$ cat config.mk
export PLATFORM = ihp-sg13g2
export DESIGN_NAME = dtc_edge_gen
export DESIGN_NICKNAME = d
export VERILOG_FILES = /design/src/rtl/dtc_edge_gen.sv
export SDC_FILE = /design/constraint.sdc
export NUM_CORES = 1
export LEC_CHECK = 0
export BUFFER_PORTS_ARGS = -buffer_cell sg13g2_buf_4
export CAP_MARGIN = 20
export CORE_ASPECT_RATIO = 2
export CORE_UTILIZATION = 30
export CTS_CLUSTER_DIAMETER = 150
export CTS_CLUSTER_SIZE = 7
export DETAILED_ROUTE_END_ITERATION = 8
export PLACE_DENSITY = 0.46
export SYNTH_ARGS = -nofsm -noshare
export SYNTH_HDL_FRONTEND = slang
export SYNTH_SLANG_ARGS = --single-unit
$ cat constraint.sdc
create_clock -name clk -period 1.2 [get_ports clk]
set_input_delay 0.12 -clock clk [delete_from_list [all_inputs] [get_ports clk]]
set_output_delay 0.12 -clock clk [all_outputs]
set_load 0.01 [all_outputs]
$ cat src/rtl/dtc_edge_gen.sv
// dtc_edge_gen: digital-to-time converter, one comparator edge per frame.
// Optional macro DTC_REPEAT_LAST_EN: repeat last code on an empty boundary.
module dtc_edge_gen #(
  parameter int WIDTH  = 11,
  parameter int CODE_W = 8,
  parameter int OFFSET = 509
) (
  input  logic              clk,
  input  logic              rst,
  input  logic [CODE_W-1:0] code_in,
  input  logic              code_valid,
  output logic              code_ready,
  output logic              cmp_out,
  output logic              rst_cap,
  output logic              frame_start,
  output logic              underrun
);

  localparam logic [WIDTH-1:0] CNT_MAX = '1;

  logic [WIDTH-1:0]  r_cnt;
  logic [CODE_W-1:0] r_pend;
  logic              r_pend_full;
  logic [CODE_W-1:0] r_act;
  logic              r_act_valid;
  logic              r_cmp;
  logic              r_und;

  logic [WIDTH-1:0]  w_cnt_nxt;
  logic [WIDTH-1:0]  w_target;
  logic              w_wrap;
  logic              w_hs;
  logic              w_hit;

  assign w_cnt_nxt = r_cnt - 1'b1;
  assign w_wrap    = (r_cnt == '0);
  assign w_target  = WIDTH'(OFFSET) + WIDTH'(r_act);
  assign w_hs      = code_valid & code_ready;
  // Edge lands on the cycle the counter becomes the target value
  assign w_hit     = r_act_valid & ~w_wrap
                   & (w_cnt_nxt == w_target);

  assign code_ready  = rst & ~r_pend_full;
  assign cmp_out     = r_cmp;
  assign rst_cap     = r_cnt[WIDTH-1];
  assign frame_start = (r_cnt == CNT_MAX);
  assign underrun    = r_und;

  always_ff @(posedge clk) begin
    if (!rst) begin
      r_cnt <= CNT_MAX;
    end else begin
      r_cnt <= w_cnt_nxt;
    end
  end

  always_ff @(posedge clk) begin
    if (!rst) begin
      r_pend      <= '0;
      r_pend_full <= 1'b0;
      r_act       <= '0;
      r_act_valid <= 1'b0;
      r_und       <= 1'b0;
    end else if (w_wrap) begin
      r_und <= 1'b0;
      if (r_pend_full) begin
        r_act       <= r_pend;
        r_act_valid <= 1'b1;
        r_pend_full <= 1'b0;
      end else if (w_hs) begin
        r_act       <= code_in;
        r_act_valid <= 1'b1;
      end else begin
        r_und <= 1'b1;
`ifdef DTC_REPEAT_LAST_EN
        r_act_valid <= r_act_valid;
`else
        r_act_valid <= 1'b0;
`endif
      end
    end else begin
      r_und <= 1'b0;
      if (w_hs) begin
        r_pend      <= code_in;
        r_pend_full <= 1'b1;
      end
    end
  end

  always_ff @(posedge clk) begin
    if (!rst) begin
      r_cmp <= 1'b0;
    end else if (w_wrap) begin
      r_cmp <= 1'b0;
    end else if (w_hit) begin
      r_cmp <= 1'b1;
    end
  end

endmodule
After elaboration in Yosys (flattened, before gate mapping)
Index checks and enable logic that the tools add are counted.
{ "classes": {"addsub": 2, "multipliers": 0, "n_div": 0, "n_lt_le_gt_ge": 0, "eq_ne": 2, "shifts": 0, "muxes": 5, "n_bitwise": 7, "reduce_logical": 6} }
{ "op_table": {"columns": ["cell", "n"], "rows": [
  ["$mux W8", 2],
  ["$eq A11 B10 Y1", 1],
  ["$eq A11 B11 Y1 const B", 1],
  ["$logic_not A11 Y1", 1],
  ["$sub A11 B1 Y11 const B", 1],
  ["$add A9 B8 Y10 const A", 1],
  ["$and A1 B1 Y1", 4],
  ["$reduce_and A2 Y1", 2],
  ["$mux W1", 3],
  ["$not A1 Y1", 3],
  ["$reduce_or A3 Y1", 1],
  ["$reduce_bool A2 Y1", 1],
  ["$reduce_or A2 Y1", 1]
]} }
{ "totals": {"register_bits": 31, "latchBits": 0, "mem_bits_rw": 0, "rom_bits": 0, "in_bits": 11, "elab_cells": 29, "mem_count": 0} }

Depth between registers and ports, before layout
Gate-level depths: netlist of run 1.
{ "logic_depth": {"depth_word": 5, "mapped_depth": 10, "ltp_nobuf": 6} }

Worst setup path after synthesis of run 1
No wires, ideal clock.
{ "synth_path": {"kind": "reg-to-reg", "start": "register r_cnt[0]", "end": "register r_pend[5]", "setup_ns": 0.126, "arrival_ns": 1.198, "required_ns": 1.074, "setup_slack_ns": -0.124, "stages_incl_launch_ff": 11, "n_path_buf": 4, "path_cell_list": "dfrbpq_1 -> buf_8 -> nor3_2 -> nand3_1 -> or3_1 -> buf_4 -> and3_1 -> buf_4 -> buf_8 -> nand2b_1 -> a21oi_1"} }
{ "synth_via": {"elab_chain_cells": 3} }
{ "synth_rtl": {"columns": ["element", "line_no", "rtl"], "rows": [
  ["from (decl)", "21", "logic [WIDTH-1:0] r_cnt;"],
  ["from (signal assigned)", "53", "r_cnt <= w_cnt_nxt;"],
  ["$logic_not A11 Y1", "36", "assign w_wrap = (r_cnt == '0);"],
  ["$not A1 Y1 (no source line)", null, null],
  ["$reduce_and A2 Y1 (no source line)", null, null],
  ["to (signal assigned)", "84", "r_pend <= code_in;"],
  ["to (decl)", "22", "logic [CODE_W-1:0] r_pend;"]
]} }
Every way passes these cells.
A chain may end at the register's enable or synchronous reset.

Worst setup path after layout of run 1
{ "layout_path": {"start": "register r_cnt[4]", "end": "register r_act[6]"} }
{ "layout_via": {"elab_chain_cells": 2} }
{ "layout_rtl": {"columns": ["element", "line_no", "rtl"], "rows": [
  ["$logic_not A11 Y1", "36", null],
  ["$reduce_and A2 Y1 (no source line)", null, null],
  ["to (signal assigned)", "67", "r_act <= r_pend;"],
  ["to (signal assigned)", "71", "r_act <= code_in;"],
  ["to (decl)", "24", "logic [CODE_W-1:0] r_act;"]
]} }
Every way passes these cells.

==> impl_metrics.env, run 1 <==
export IMPL_path_class="flop to flop"
export IMPL_core_area_sq_mm=0.01041
export IMPL_required_ps=1240
export IMPL_clock_path_buffers=2
export IMPL_reg2regPathDepth=8
export IMPL_grt_usage=0.04804
export IMPL_clockRootBuffer="buf_8"
export IMPL_grt_max_degree=9
export IMPL_crit_chain="nor4_2 -> nand3_1 -> or3_1 -> buf_1 -> nor2_2 -> buf_8 -> nor2_1 -> nor3_2"
export IMPL_top_layer="Metal4"
export IMPL_via_per_inst=5.259
export IMPL_clock_fmax_ghz=0.8338
export IMPL_diodes=0
export IMPL_clkSlewWorstSetupHoldPaths_ps=30
export IMPL_final_common_cell="buf_1"
export IMPL_area_delta_synth_final_pct=32.82
export IMPL_taps=0
export IMPL_dieArea_sq_mm=0.01961
export IMPL_path_depth=8
export IMPL_clk_latency_ps=170
export IMPL_final_antenna_net_count=0
export IMPL_dp_hpwl_microns=4870
export IMPL_status="finished, final reports clean"
export IMPL_cpLargestDelayFamily="simple AND/OR/NAND/NOR gates"
export IMPL_layout_common_cells="34 x buf_1, 31 x tiehi, 28 x dfrbpq_1"
export IMPL_p_leak_nw=396.8
export IMPL_dr_pass1_iters=4
export IMPL_numCtsBuffers=9
export IMPL_clock_skew_ps=2.570
export IMPL_hold_depth=2
export IMPL_switching_power_mw=0.3771
export IMPL_grt_pass1_wl_microns=10030
export IMPL_synth_warnings=1
export IMPL_cap_violations=0
export IMPL_nNetsFinal=306
export IMPL_ir_worst_vdd_mv=4.468
export IMPL_grt_pass1_vias=1585
export IMPL_wl_metal3_microns=1820
export IMPL_crit_path_max_incr_delay_ps=200
export IMPL_vias=1546
export IMPL_antenna_found_initial=0
export IMPL_hold_violations=0
export IMPL_powerDensity_mw_per_mm2=558.5
export IMPL_pwr_share_comb=0.061
export IMPL_ys_seq_area_frac=0.4729
export IMPL_synth_top_flop_cell="dfrbpq_1"
export IMPL_start_kind="flop"
export IMPL_route_layer_metal2_wl_microns=4011
export IMPL_drc=0
export IMPL_rsz0062_at_grt="true"
export IMPL_crit_arrival_ps=1240
export IMPL_cts_tree="done"
export IMPL_fanout_violations=0
export IMPL_switching_share=0.1583
export IMPL_min_path_type="primary input to flop"
export IMPL_start_util=0.3085
export IMPL_clkPwrFrac=0.357
export IMPL_ys_seq_elements=31
export IMPL_wl_microns=6045
export IMPL_synth_cell_type_count=29
export IMPL_syn_area_sq_mm=0.003211
export IMPL_postSynthCellCount=199
export IMPL_internal_power_mw=2.005
export IMPL_postSynthAreaPerCell_sq_um=16.14
export IMPL_worst_pin_slew_ps=240.5
export IMPL_fin_area_sq_mm=0.004266
export IMPL_die_w_microns=108.2
export IMPL_end_kind="flop"
export IMPL_placed_area_sq_mm=0.003926
export IMPL_p_seq_frac=0.582
export IMPL_cts_sinks=31
export IMPL_fin_tns_setup_ps=0
export IMPL_drt_first_iter_violations=74
export IMPL_h_tree_depth=3
export IMPL_setup_viol=0
export IMPL_critPathBufInv=2
export IMPL_fin_crit_sh=0.9994
export IMPL_min_period_ps=1199
export IMPL_portBuffers=15
export IMPL_slowest_stage="or3_1"
export IMPL_pin_count=16
export IMPL_gp_congestion=0.4552
export IMPL_route_metal4_wl_microns=212
export IMPL_drive_gt1_frac=0.2007
export IMPL_path_max_fanout=8
export IMPL_die_y_microns=181.3
export IMPL_total_power_mw=2.382
export IMPL_slew_violations=0
export IMPL_slew_headroom=0.9041
export IMPL_wl_per_cell_microns=20.56
export IMPL_grt_overflow=0
export IMPL_rows=38
[routing by layer]
layer / up-vias / track usage
Metal2: 629 / 0.1469
Metal5: - / 0
Metal1: 887 / -
Metal4: 0 / 0.004873
Metal3: 30 / 0.05426
[cells by family after synthesis]
kind of cell / share of synthesized area
and+or+nand+nor: 0.2938
DFF: 0.4729
AOI/OAI and AO/OA: 0.08642
buffers and inverters: 0.04859
xor gates and xnor gates: 0.04520
muxes: 0.05085
other: 0.002260
[cell type report]
type	count	area [sq um]
clock inverters	1	5.443
fillers	700	6145
flip-flops and latches	31	1524
repair buffers	65	673.1
tie cells	31	225.0
multi-input cells	153	1604
clock buffers	9	212.3
inverters	4	21.77
[timing repair]
item / in CTS / in global routing
setup buffers: 4 / 1
cloned: 0 / 0
pin swaps: 12 / 25
resized for setup: 3 / 17
endpoints found under the setup margin: 16 / 21
hold buffers: 0 / 0
[worst reg2reg max path: cells and delay by family, from the launching register on]
| kind | cells | stage delay, ps |
|---|---|---|
| simple gates | 6 | 690 |
| buf+inv | 2 | 190 |
| flops | 1 | 180 |
[cell usage after synthesis, drive strengths merged (2+ instances only)]
master / count / area share
mux2: 9 / 0.051
xnor2: 6 / 0.027
nor4: 3 / 0.010
nor2b: 5 / 0.014
nor3: 19 / 0.056
nand2: 21 / 0.047
buf: 10 / 0.042
dfrbpq: 31 / 0.47
o21ai: 6 / 0.017
a21oi: 16 / 0.045
and3: 2 / 0.0079
a221oi: 3 / 0.014
nor2: 18 / 0.042
nand3: 14 / 0.040
a22oi: 2 / 0.0068
nand4: 5 / 0.017
nand2b: 11 / 0.031
and2: 3 / 0.0085
nand3b: 2 / 0.0079
or3: 2 / 0.0079
xor2: 4 / 0.018
inv: 4 / 0.0068
[power groups by stage]
stage / Clock, mW / Sequential [mW] / Combinational (mW)
finish: 0.849 / 1.39 / 0.146
global route: 0.922 / 1.39 / 0.163
CTS: 0.881 / 1.39 / 0.143
detailed placement: 0 / 1.40 / 0.142
global placement: 0 / 1.40 / 0.142
floorplan: 0 / 1.39 / 0.0948
[sequential cells by signal, summed over array words and instances (netlist names)]
signal and count:
r_act 8, cmp_out 1, r_cnt 11, r_pend_full 1
r_pend 8, r_act_valid 1, underrun 1
[through the flow]
stage | hold slack, ps | setup slack (ps) | instances | util
floorplan | 180.1 | -118.5 | 229 | -
global route | 101.3 | -114.0 | 294 | 0.4097
finish | 105.9 | 0.7072 | 294 | 0.4097
detailed placement | 284.3 | -65.16 | 279 | 0.3771
CTS | 93.64 | -3.970 | 293 | 0.4019
global placement | 287.8 | -44.80 | 279 | 0.3771
[path summary, 6_finish.rpt]
kind	startpoint	end	slack (ps)
max reg2reg	r_cnt[4]$_SDFF_PN1_	r_act[6]$_SDFFE_PN0P_	0.7
min reg2reg	r_pend[7]$_SDFFE_PN0P_	r_pend[7]$_SDFFE_PN0P_	300
max	r_cnt[4]$_SDFF_PN1_	r_act[6]$_SDFFE_PN0P_	0.7
min	code_valid	underrun$_SDFF_PP0_	110
Power figures use the tool's default switching activity.
==> run 2, diff against run 1 <==
RECOVER_POWER = 50   (was unset)
==> impl_metrics.env, run 2 (same netlist as run 1, synthesis figures left out) <==
export IMPL_h_tree_depth=3
export IMPL_grt_overflow=0
export IMPL_start_kind="flop"
export IMPL_nNetsFinal=306
export IMPL_dr_pass1_iters=4
export IMPL_antenna_found_initial=0
export IMPL_largest_reg_flops=11
export IMPL_clock_skew_ps=2.774
export IMPL_required_ps=1240
export IMPL_final_antenna_net_count=0
export IMPL_grt_pass1_vias=1585
export IMPL_hold_violations=0
export IMPL_clkPwrFrac=0.356
export IMPL_cpLargestDelayFamily="simple AND/OR/NAND/NOR gates"
export IMPL_switching_share=0.1578
export IMPL_dp_worst_setup_slack_ps=-65.16
export IMPL_clk_latency_ps=170
export IMPL_fillers=701
export IMPL_layout_common_cells="35 x buf_1, 31 x tiehi, 28 x dfrbpq_1"
export IMPL_dieArea_sq_mm=0.01961
export IMPL_slowest_stage="dfrbpq_2"
export IMPL_pin_count=16
export IMPL_grt_pass1_wl_microns=10030
export IMPL_portBuffers=15
export IMPL_p_seq_frac=0.583
export IMPL_p_leak_nw=396.1
export IMPL_top_register="r_cnt"
export IMPL_powerDensity_mw_per_mm2=558.2
export IMPL_taps=0
export IMPL_ir_worst_vdd_mv=4.467
export IMPL_crit_chain="nor3_2 -> nand3_1 -> or3_1 -> buf_1 -> nor2_2 -> buf_8 -> nor2_1 -> nor3_2"
export IMPL_crit_arrival_ps=1240
export IMPL_path_class="flop to flop"
export IMPL_diodes=0
export IMPL_wl_per_cell_microns=20.50
export IMPL_gp_congestion=0.4552
export IMPL_switching_power_mw=0.3756
export IMPL_worst_pin_slew_ps=243.4
export IMPL_wl_microns=6026
export IMPL_dp_hpwl_microns=4870
export IMPL_hold_start="code_valid"
export IMPL_vias=1531
export IMPL_drt_first_iter_violations=81
export IMPL_clock_path_buffers=2
export IMPL_path_max_fanout=8
export IMPL_die_w_microns=108.2
export IMPL_min_path_type="primary input to flop"
export IMPL_start_util=0.3085
export IMPL_area_delta_synth_final_pct=32.77
export IMPL_clockRootBuffer="buf_8"
export IMPL_grt_usage=0.04804
export IMPL_cts_hold_buf=0
export IMPL_die_y_microns=181.3
export IMPL_top_regs="r_cnt: 11 flops, r_act: 8 flops, r_pend: 8 flops"
export IMPL_crit_start="r_cnt[0]$_SDFF_PN1_"
export IMPL_via_per_inst=5.207
export IMPL_pwr_share_comb=0.061
export IMPL_drive_gt1_frac=0.1837
export IMPL_fin_crit_sh=0.9942
export IMPL_critPathBufInv=2
export IMPL_end_kind="flop"
export IMPL_layout_cells_non_filler=294
export IMPL_numCtsBuffers=9
export IMPL_rsz0062_at_grt="true"
export IMPL_min_period_ps=1193
export IMPL_crit_path_max_incr_delay_ps=190
export IMPL_rows=38
export IMPL_grt_max_degree=9
export IMPL_drc=0
export IMPL_cts_tree="done"
export IMPL_status="finished, final reports clean"
export IMPL_cts_sinks=31
export IMPL_setup_viol=0
export IMPL_worst_slack_ps=6.965
export IMPL_reg2reg_from="r_cnt[0]$_SDFF_PN1_"
export IMPL_clkSlewWorstSetupHoldPaths_ps=30
export IMPL_slew_headroom=0.9029
export IMPL_clock_fmax_ghz=0.8382
export IMPL_slew_violations=0
export IMPL_placed_area_sq_mm=0.003926
export IMPL_cap_violations=0
export IMPL_fin_area_sq_mm=0.004264
export IMPL_fanout_violations=0
export IMPL_cp_common_cell="nor3_2"
export IMPL_placed_cells=279
export IMPL_final_common_cell="buf_1"
export IMPL_core_area_sq_mm=0.01041
export IMPL_internal_power_mw=2.004
[run 2: cell count changes in the layout (fill, tap and decap cells not counted), sizes merged]
cell	change
dlygate4sd2	+4
buf	-4
[run 2: path summary, 6_finish.rpt]
| check | end | slack, ps | depth (start not counted) |
|---|---|---|---|
| max | r_act[6]$_SDFFE_PN0P_ | 7 | 8 |
| min | underrun$_SDFF_PP0_ | 110 | 2 |
| max reg2reg | r_act[6]$_SDFFE_PN0P_ | 7 | 8 |
| min reg2reg | r_pend[7]$_SDFFE_PN0P_ | 300 | 2 |
[run 2: repair_timing]
action | CTS | global route
hold endpoints to repair | 0 | 0
pin swaps | 12 | 25
setup endpoints to repair | 16 | 21
resized for setup | 3 | 17
setup buffers | 4 | 1
[run 2: power groups by stage]
| stage | clock network (mW) | registers (mW) | logic, mW |
|---|---|---|---|
| detailed placement | 0 | 1.40 | 0.142 |
| floorplan | 0 | 1.39 | 0.0948 |
| finish | 0.848 | 1.39 | 0.144 |
| global placement | 0 | 1.40 | 0.142 |
| global route | 0.922 | 1.39 | 0.161 |
| CTS | 0.881 | 1.39 | 0.143 |
[run 2: worst register-to-register path: cells and delay by family (launching register included)]
family	cells	stage delay (ps)
simple gates	6	680
buf+inv	2	190
flops	1	190
[run 2: cell type report]
cell class	count	area (sq um)	share of cell area
Inverter	4	21.77	0.005106
Tie cell	31	225.0	0.05277
Sequential cell	31	1524	0.3574
Multi-Input combinational cell	153	1604	0.3762
Timing Repair Buffer	65	671.3	0.1574
Clock inverter	1	5.443	0.001277
Clock buffer	9	212.3	0.04979
[run 2: routing by layer]
layer / vias to the layer above / GRT usage / wire (microns)
Metal1: 887 / - / -
Metal2: 615 / 0.1469 / 3999
Metal3: 29 / 0.05426 / 1800
Metal4: 0 / 0.004873 / 226
Metal5: - / 0 / 0
[run 2: through the flow]
stage,TNS [ps],hold slack [ps],total power [mW],utilization
2_1_floorplan,-868.8,180.1,1.488,-
3_3_place_gp,-331.5,287.8,1.538,0.3771
3_5_place_dp,-591.0,284.3,1.538,0.3771
4_1_cts,-4.946,93.64,2.410,0.4019
5_1_grt,-1655,101.3,2.471,0.4096
6_report,0,106.8,2.380,0.4096
==> run 3, diff against run 2 <==
PLACE_DENSITY = 0.55   (was 0.46)
==> impl_metrics.env, run 3 (same netlist as run 1, synthesis figures left out) <==
export IMPL_clkPwrFrac=0.354
export IMPL_grt_overflow=0
export IMPL_final_common_cell="buf_1"
export IMPL_path_class="flop to flop"
export IMPL_pwr_share_comb=0.066
export IMPL_grt_max_degree=9
export IMPL_top_regs="r_cnt: 11 flops, r_act: 8 flops, r_pend: 8 flops"
export IMPL_worst_slack_ps=-24.46
export IMPL_grt_pass1_wl_microns=9446
export IMPL_cap_violations=0
export IMPL_pin_count=16
export IMPL_layout_common_cells="32 x buf_1, 31 x dfrbpq_1, 31 x tiehi"
export IMPL_internal_power_mw=2.009
export IMPL_grt_pass1_vias=1475
export IMPL_taps=0
export IMPL_clk_latency_ps=170
export IMPL_numCtsBuffers=9
export IMPL_crit_arrival_ps=1270
export IMPL_clock_fmax_ghz=0.8167
export IMPL_dr_pass1_iters=4
export IMPL_drive_gt1_frac=0.2353
export IMPL_switching_share=0.1600
export IMPL_start_util=0.3085
export IMPL_wl_per_cell_microns=20.54
export IMPL_fin_crit_sh=1.020
export IMPL_setup_viol=15
export IMPL_dieArea_sq_mm=0.01961
export IMPL_clock_skew_ps=2.760
export IMPL_core_area_sq_mm=0.01041
export IMPL_final_antenna_net_count=0
export IMPL_min_path_type="primary input to flop"
export IMPL_ir_worst_vdd_mv=7.061
export IMPL_nNetsFinal=301
export IMPL_hold_worst_slack_ps=104.2
export IMPL_violations="negative setup slack"
export IMPL_switching_power_mw=0.3827
export IMPL_slew_headroom=0.9002
export IMPL_dp_hpwl_microns=4663
export IMPL_portBuffers=15
export IMPL_rows=38
export IMPL_total_power_mw=2.392
export IMPL_hold_start="code_valid"
export IMPL_largest_reg_flops=11
export IMPL_rsz0062_at_grt="true"
export IMPL_status="finished, violations left"
export IMPL_end_kind="flop"
export IMPL_area_delta_synth_final_pct=36.16
export IMPL_die_y_microns=181.3
export IMPL_fanout_violations=0
export IMPL_clock_path_buffers=2
export IMPL_clockRootBuffer="buf_8"
export IMPL_h_tree_depth=3
export IMPL_path_max_fanout=8
export IMPL_gp_congestion=0.4539
export IMPL_antenna_found_initial=0
export IMPL_crit_start="r_cnt[6]$_SDFF_PN1_"
export IMPL_wl_microns=5935
export IMPL_cts_tree="done"
export IMPL_via_per_inst=5.204
export IMPL_cts_sinks=31
export IMPL_top_register="r_cnt"
export IMPL_required_ps=1240
export IMPL_start_kind="flop"
export IMPL_vias=1504
export IMPL_worst_pin_slew_ps=250.3
export IMPL_dp_worst_setup_slack_ps=-71.91
export IMPL_p_seq_frac=0.579
export IMPL_clkSlewWorstSetupHoldPaths_ps=30
export IMPL_diodes=0
export IMPL_drc=0
export IMPL_min_period_ps=1224
export IMPL_powerDensity_mw_per_mm2=547.0
export IMPL_final_util=0.4200
export IMPL_hold_violations=0
export IMPL_slew_violations=0
export IMPL_grt_usage=0.04492
export IMPL_die_w_microns=108.2
export IMPL_drt_first_iter_violations=58
export IMPL_reg2reg_from="r_cnt[6]$_SDFF_PN1_"
export IMPL_cts_hold_buf=0
export IMPL_p_leak_nw=396.6
## run 3: cell count changes in the layout (fill, tap and decap cells not counted), sizes merged
cell / change
buf: -5
## run 3: timing repair
item | 4_1_cts | 5_1_grt
pin swaps | 17 | 12
gates cloned | 0 | 0
resized for setup | 18 | 22
setup endpoints to repair | 18 | 20
setup buffers | 3 | 1
## run 3: worst max-delay path: stages (launching register included)
cell	delay (ps)
dfrbpq_1	180
nor4_2	160
nand3_1	180
or3_1	200
and3_2	130
buf_8	100
buf_8	70
nand2_2	30
a21oi_2	50
## run 3: metrics by stage
stage	TNS (ps)	instances	instance area, sq um
finish	-195.1	289	4373
global route	-2237	289	4373
CTS	-600.3	288	4215
detailed placement	-726.5	275	3881
global placement	-299.2	275	3881
floorplan	-868.8	229	3440
## run 3: final cells by class
type	instances	area [sq um]
clock buffers	9	212.3
clock inverters	1	5.443
fillers	676	6038
inverters	4	21.77
multi-input cells	153	1715
flip-flops and latches	31	1519
tie cells	31	225.0
repair buffers	60	675.0
## run 3: final timing paths
check / end / slack, ps / cells after the start
setup / recovery: r_pend[1]$_SDFFE_PN0P_ / -20 / 8
hold / removal: underrun$_SDFF_PP0_ / 100 / 2
setup reg to reg: r_pend[1]$_SDFFE_PN0P_ / -20 / 8
hold reg to reg: cmp_out$_SDFFE_PP0P_ / 290 / 2
## run 3: per-layer routing
layer	global-route usage	wire (microns)	up-vias
Metal1	-	-	867
Metal2	0.1450	4079	623
Metal3	0.04853	1694	14
Metal4	0	162	0
Metal5	0	0	-
## run 3: power groups by stage
stage / sequential (mW) / clock [mW] / combinational, mW
2_1_floorplan: 1.39 / 0 / 0.0948
3_5_place_dp: 1.40 / 0 / 0.139
6_report: 1.39 / 0.848 / 0.159
5_1_grt: 1.39 / 0.910 / 0.175
3_3_place_gp: 1.40 / 0 / 0.139
4_1_cts: 1.39 / 0.867 / 0.144
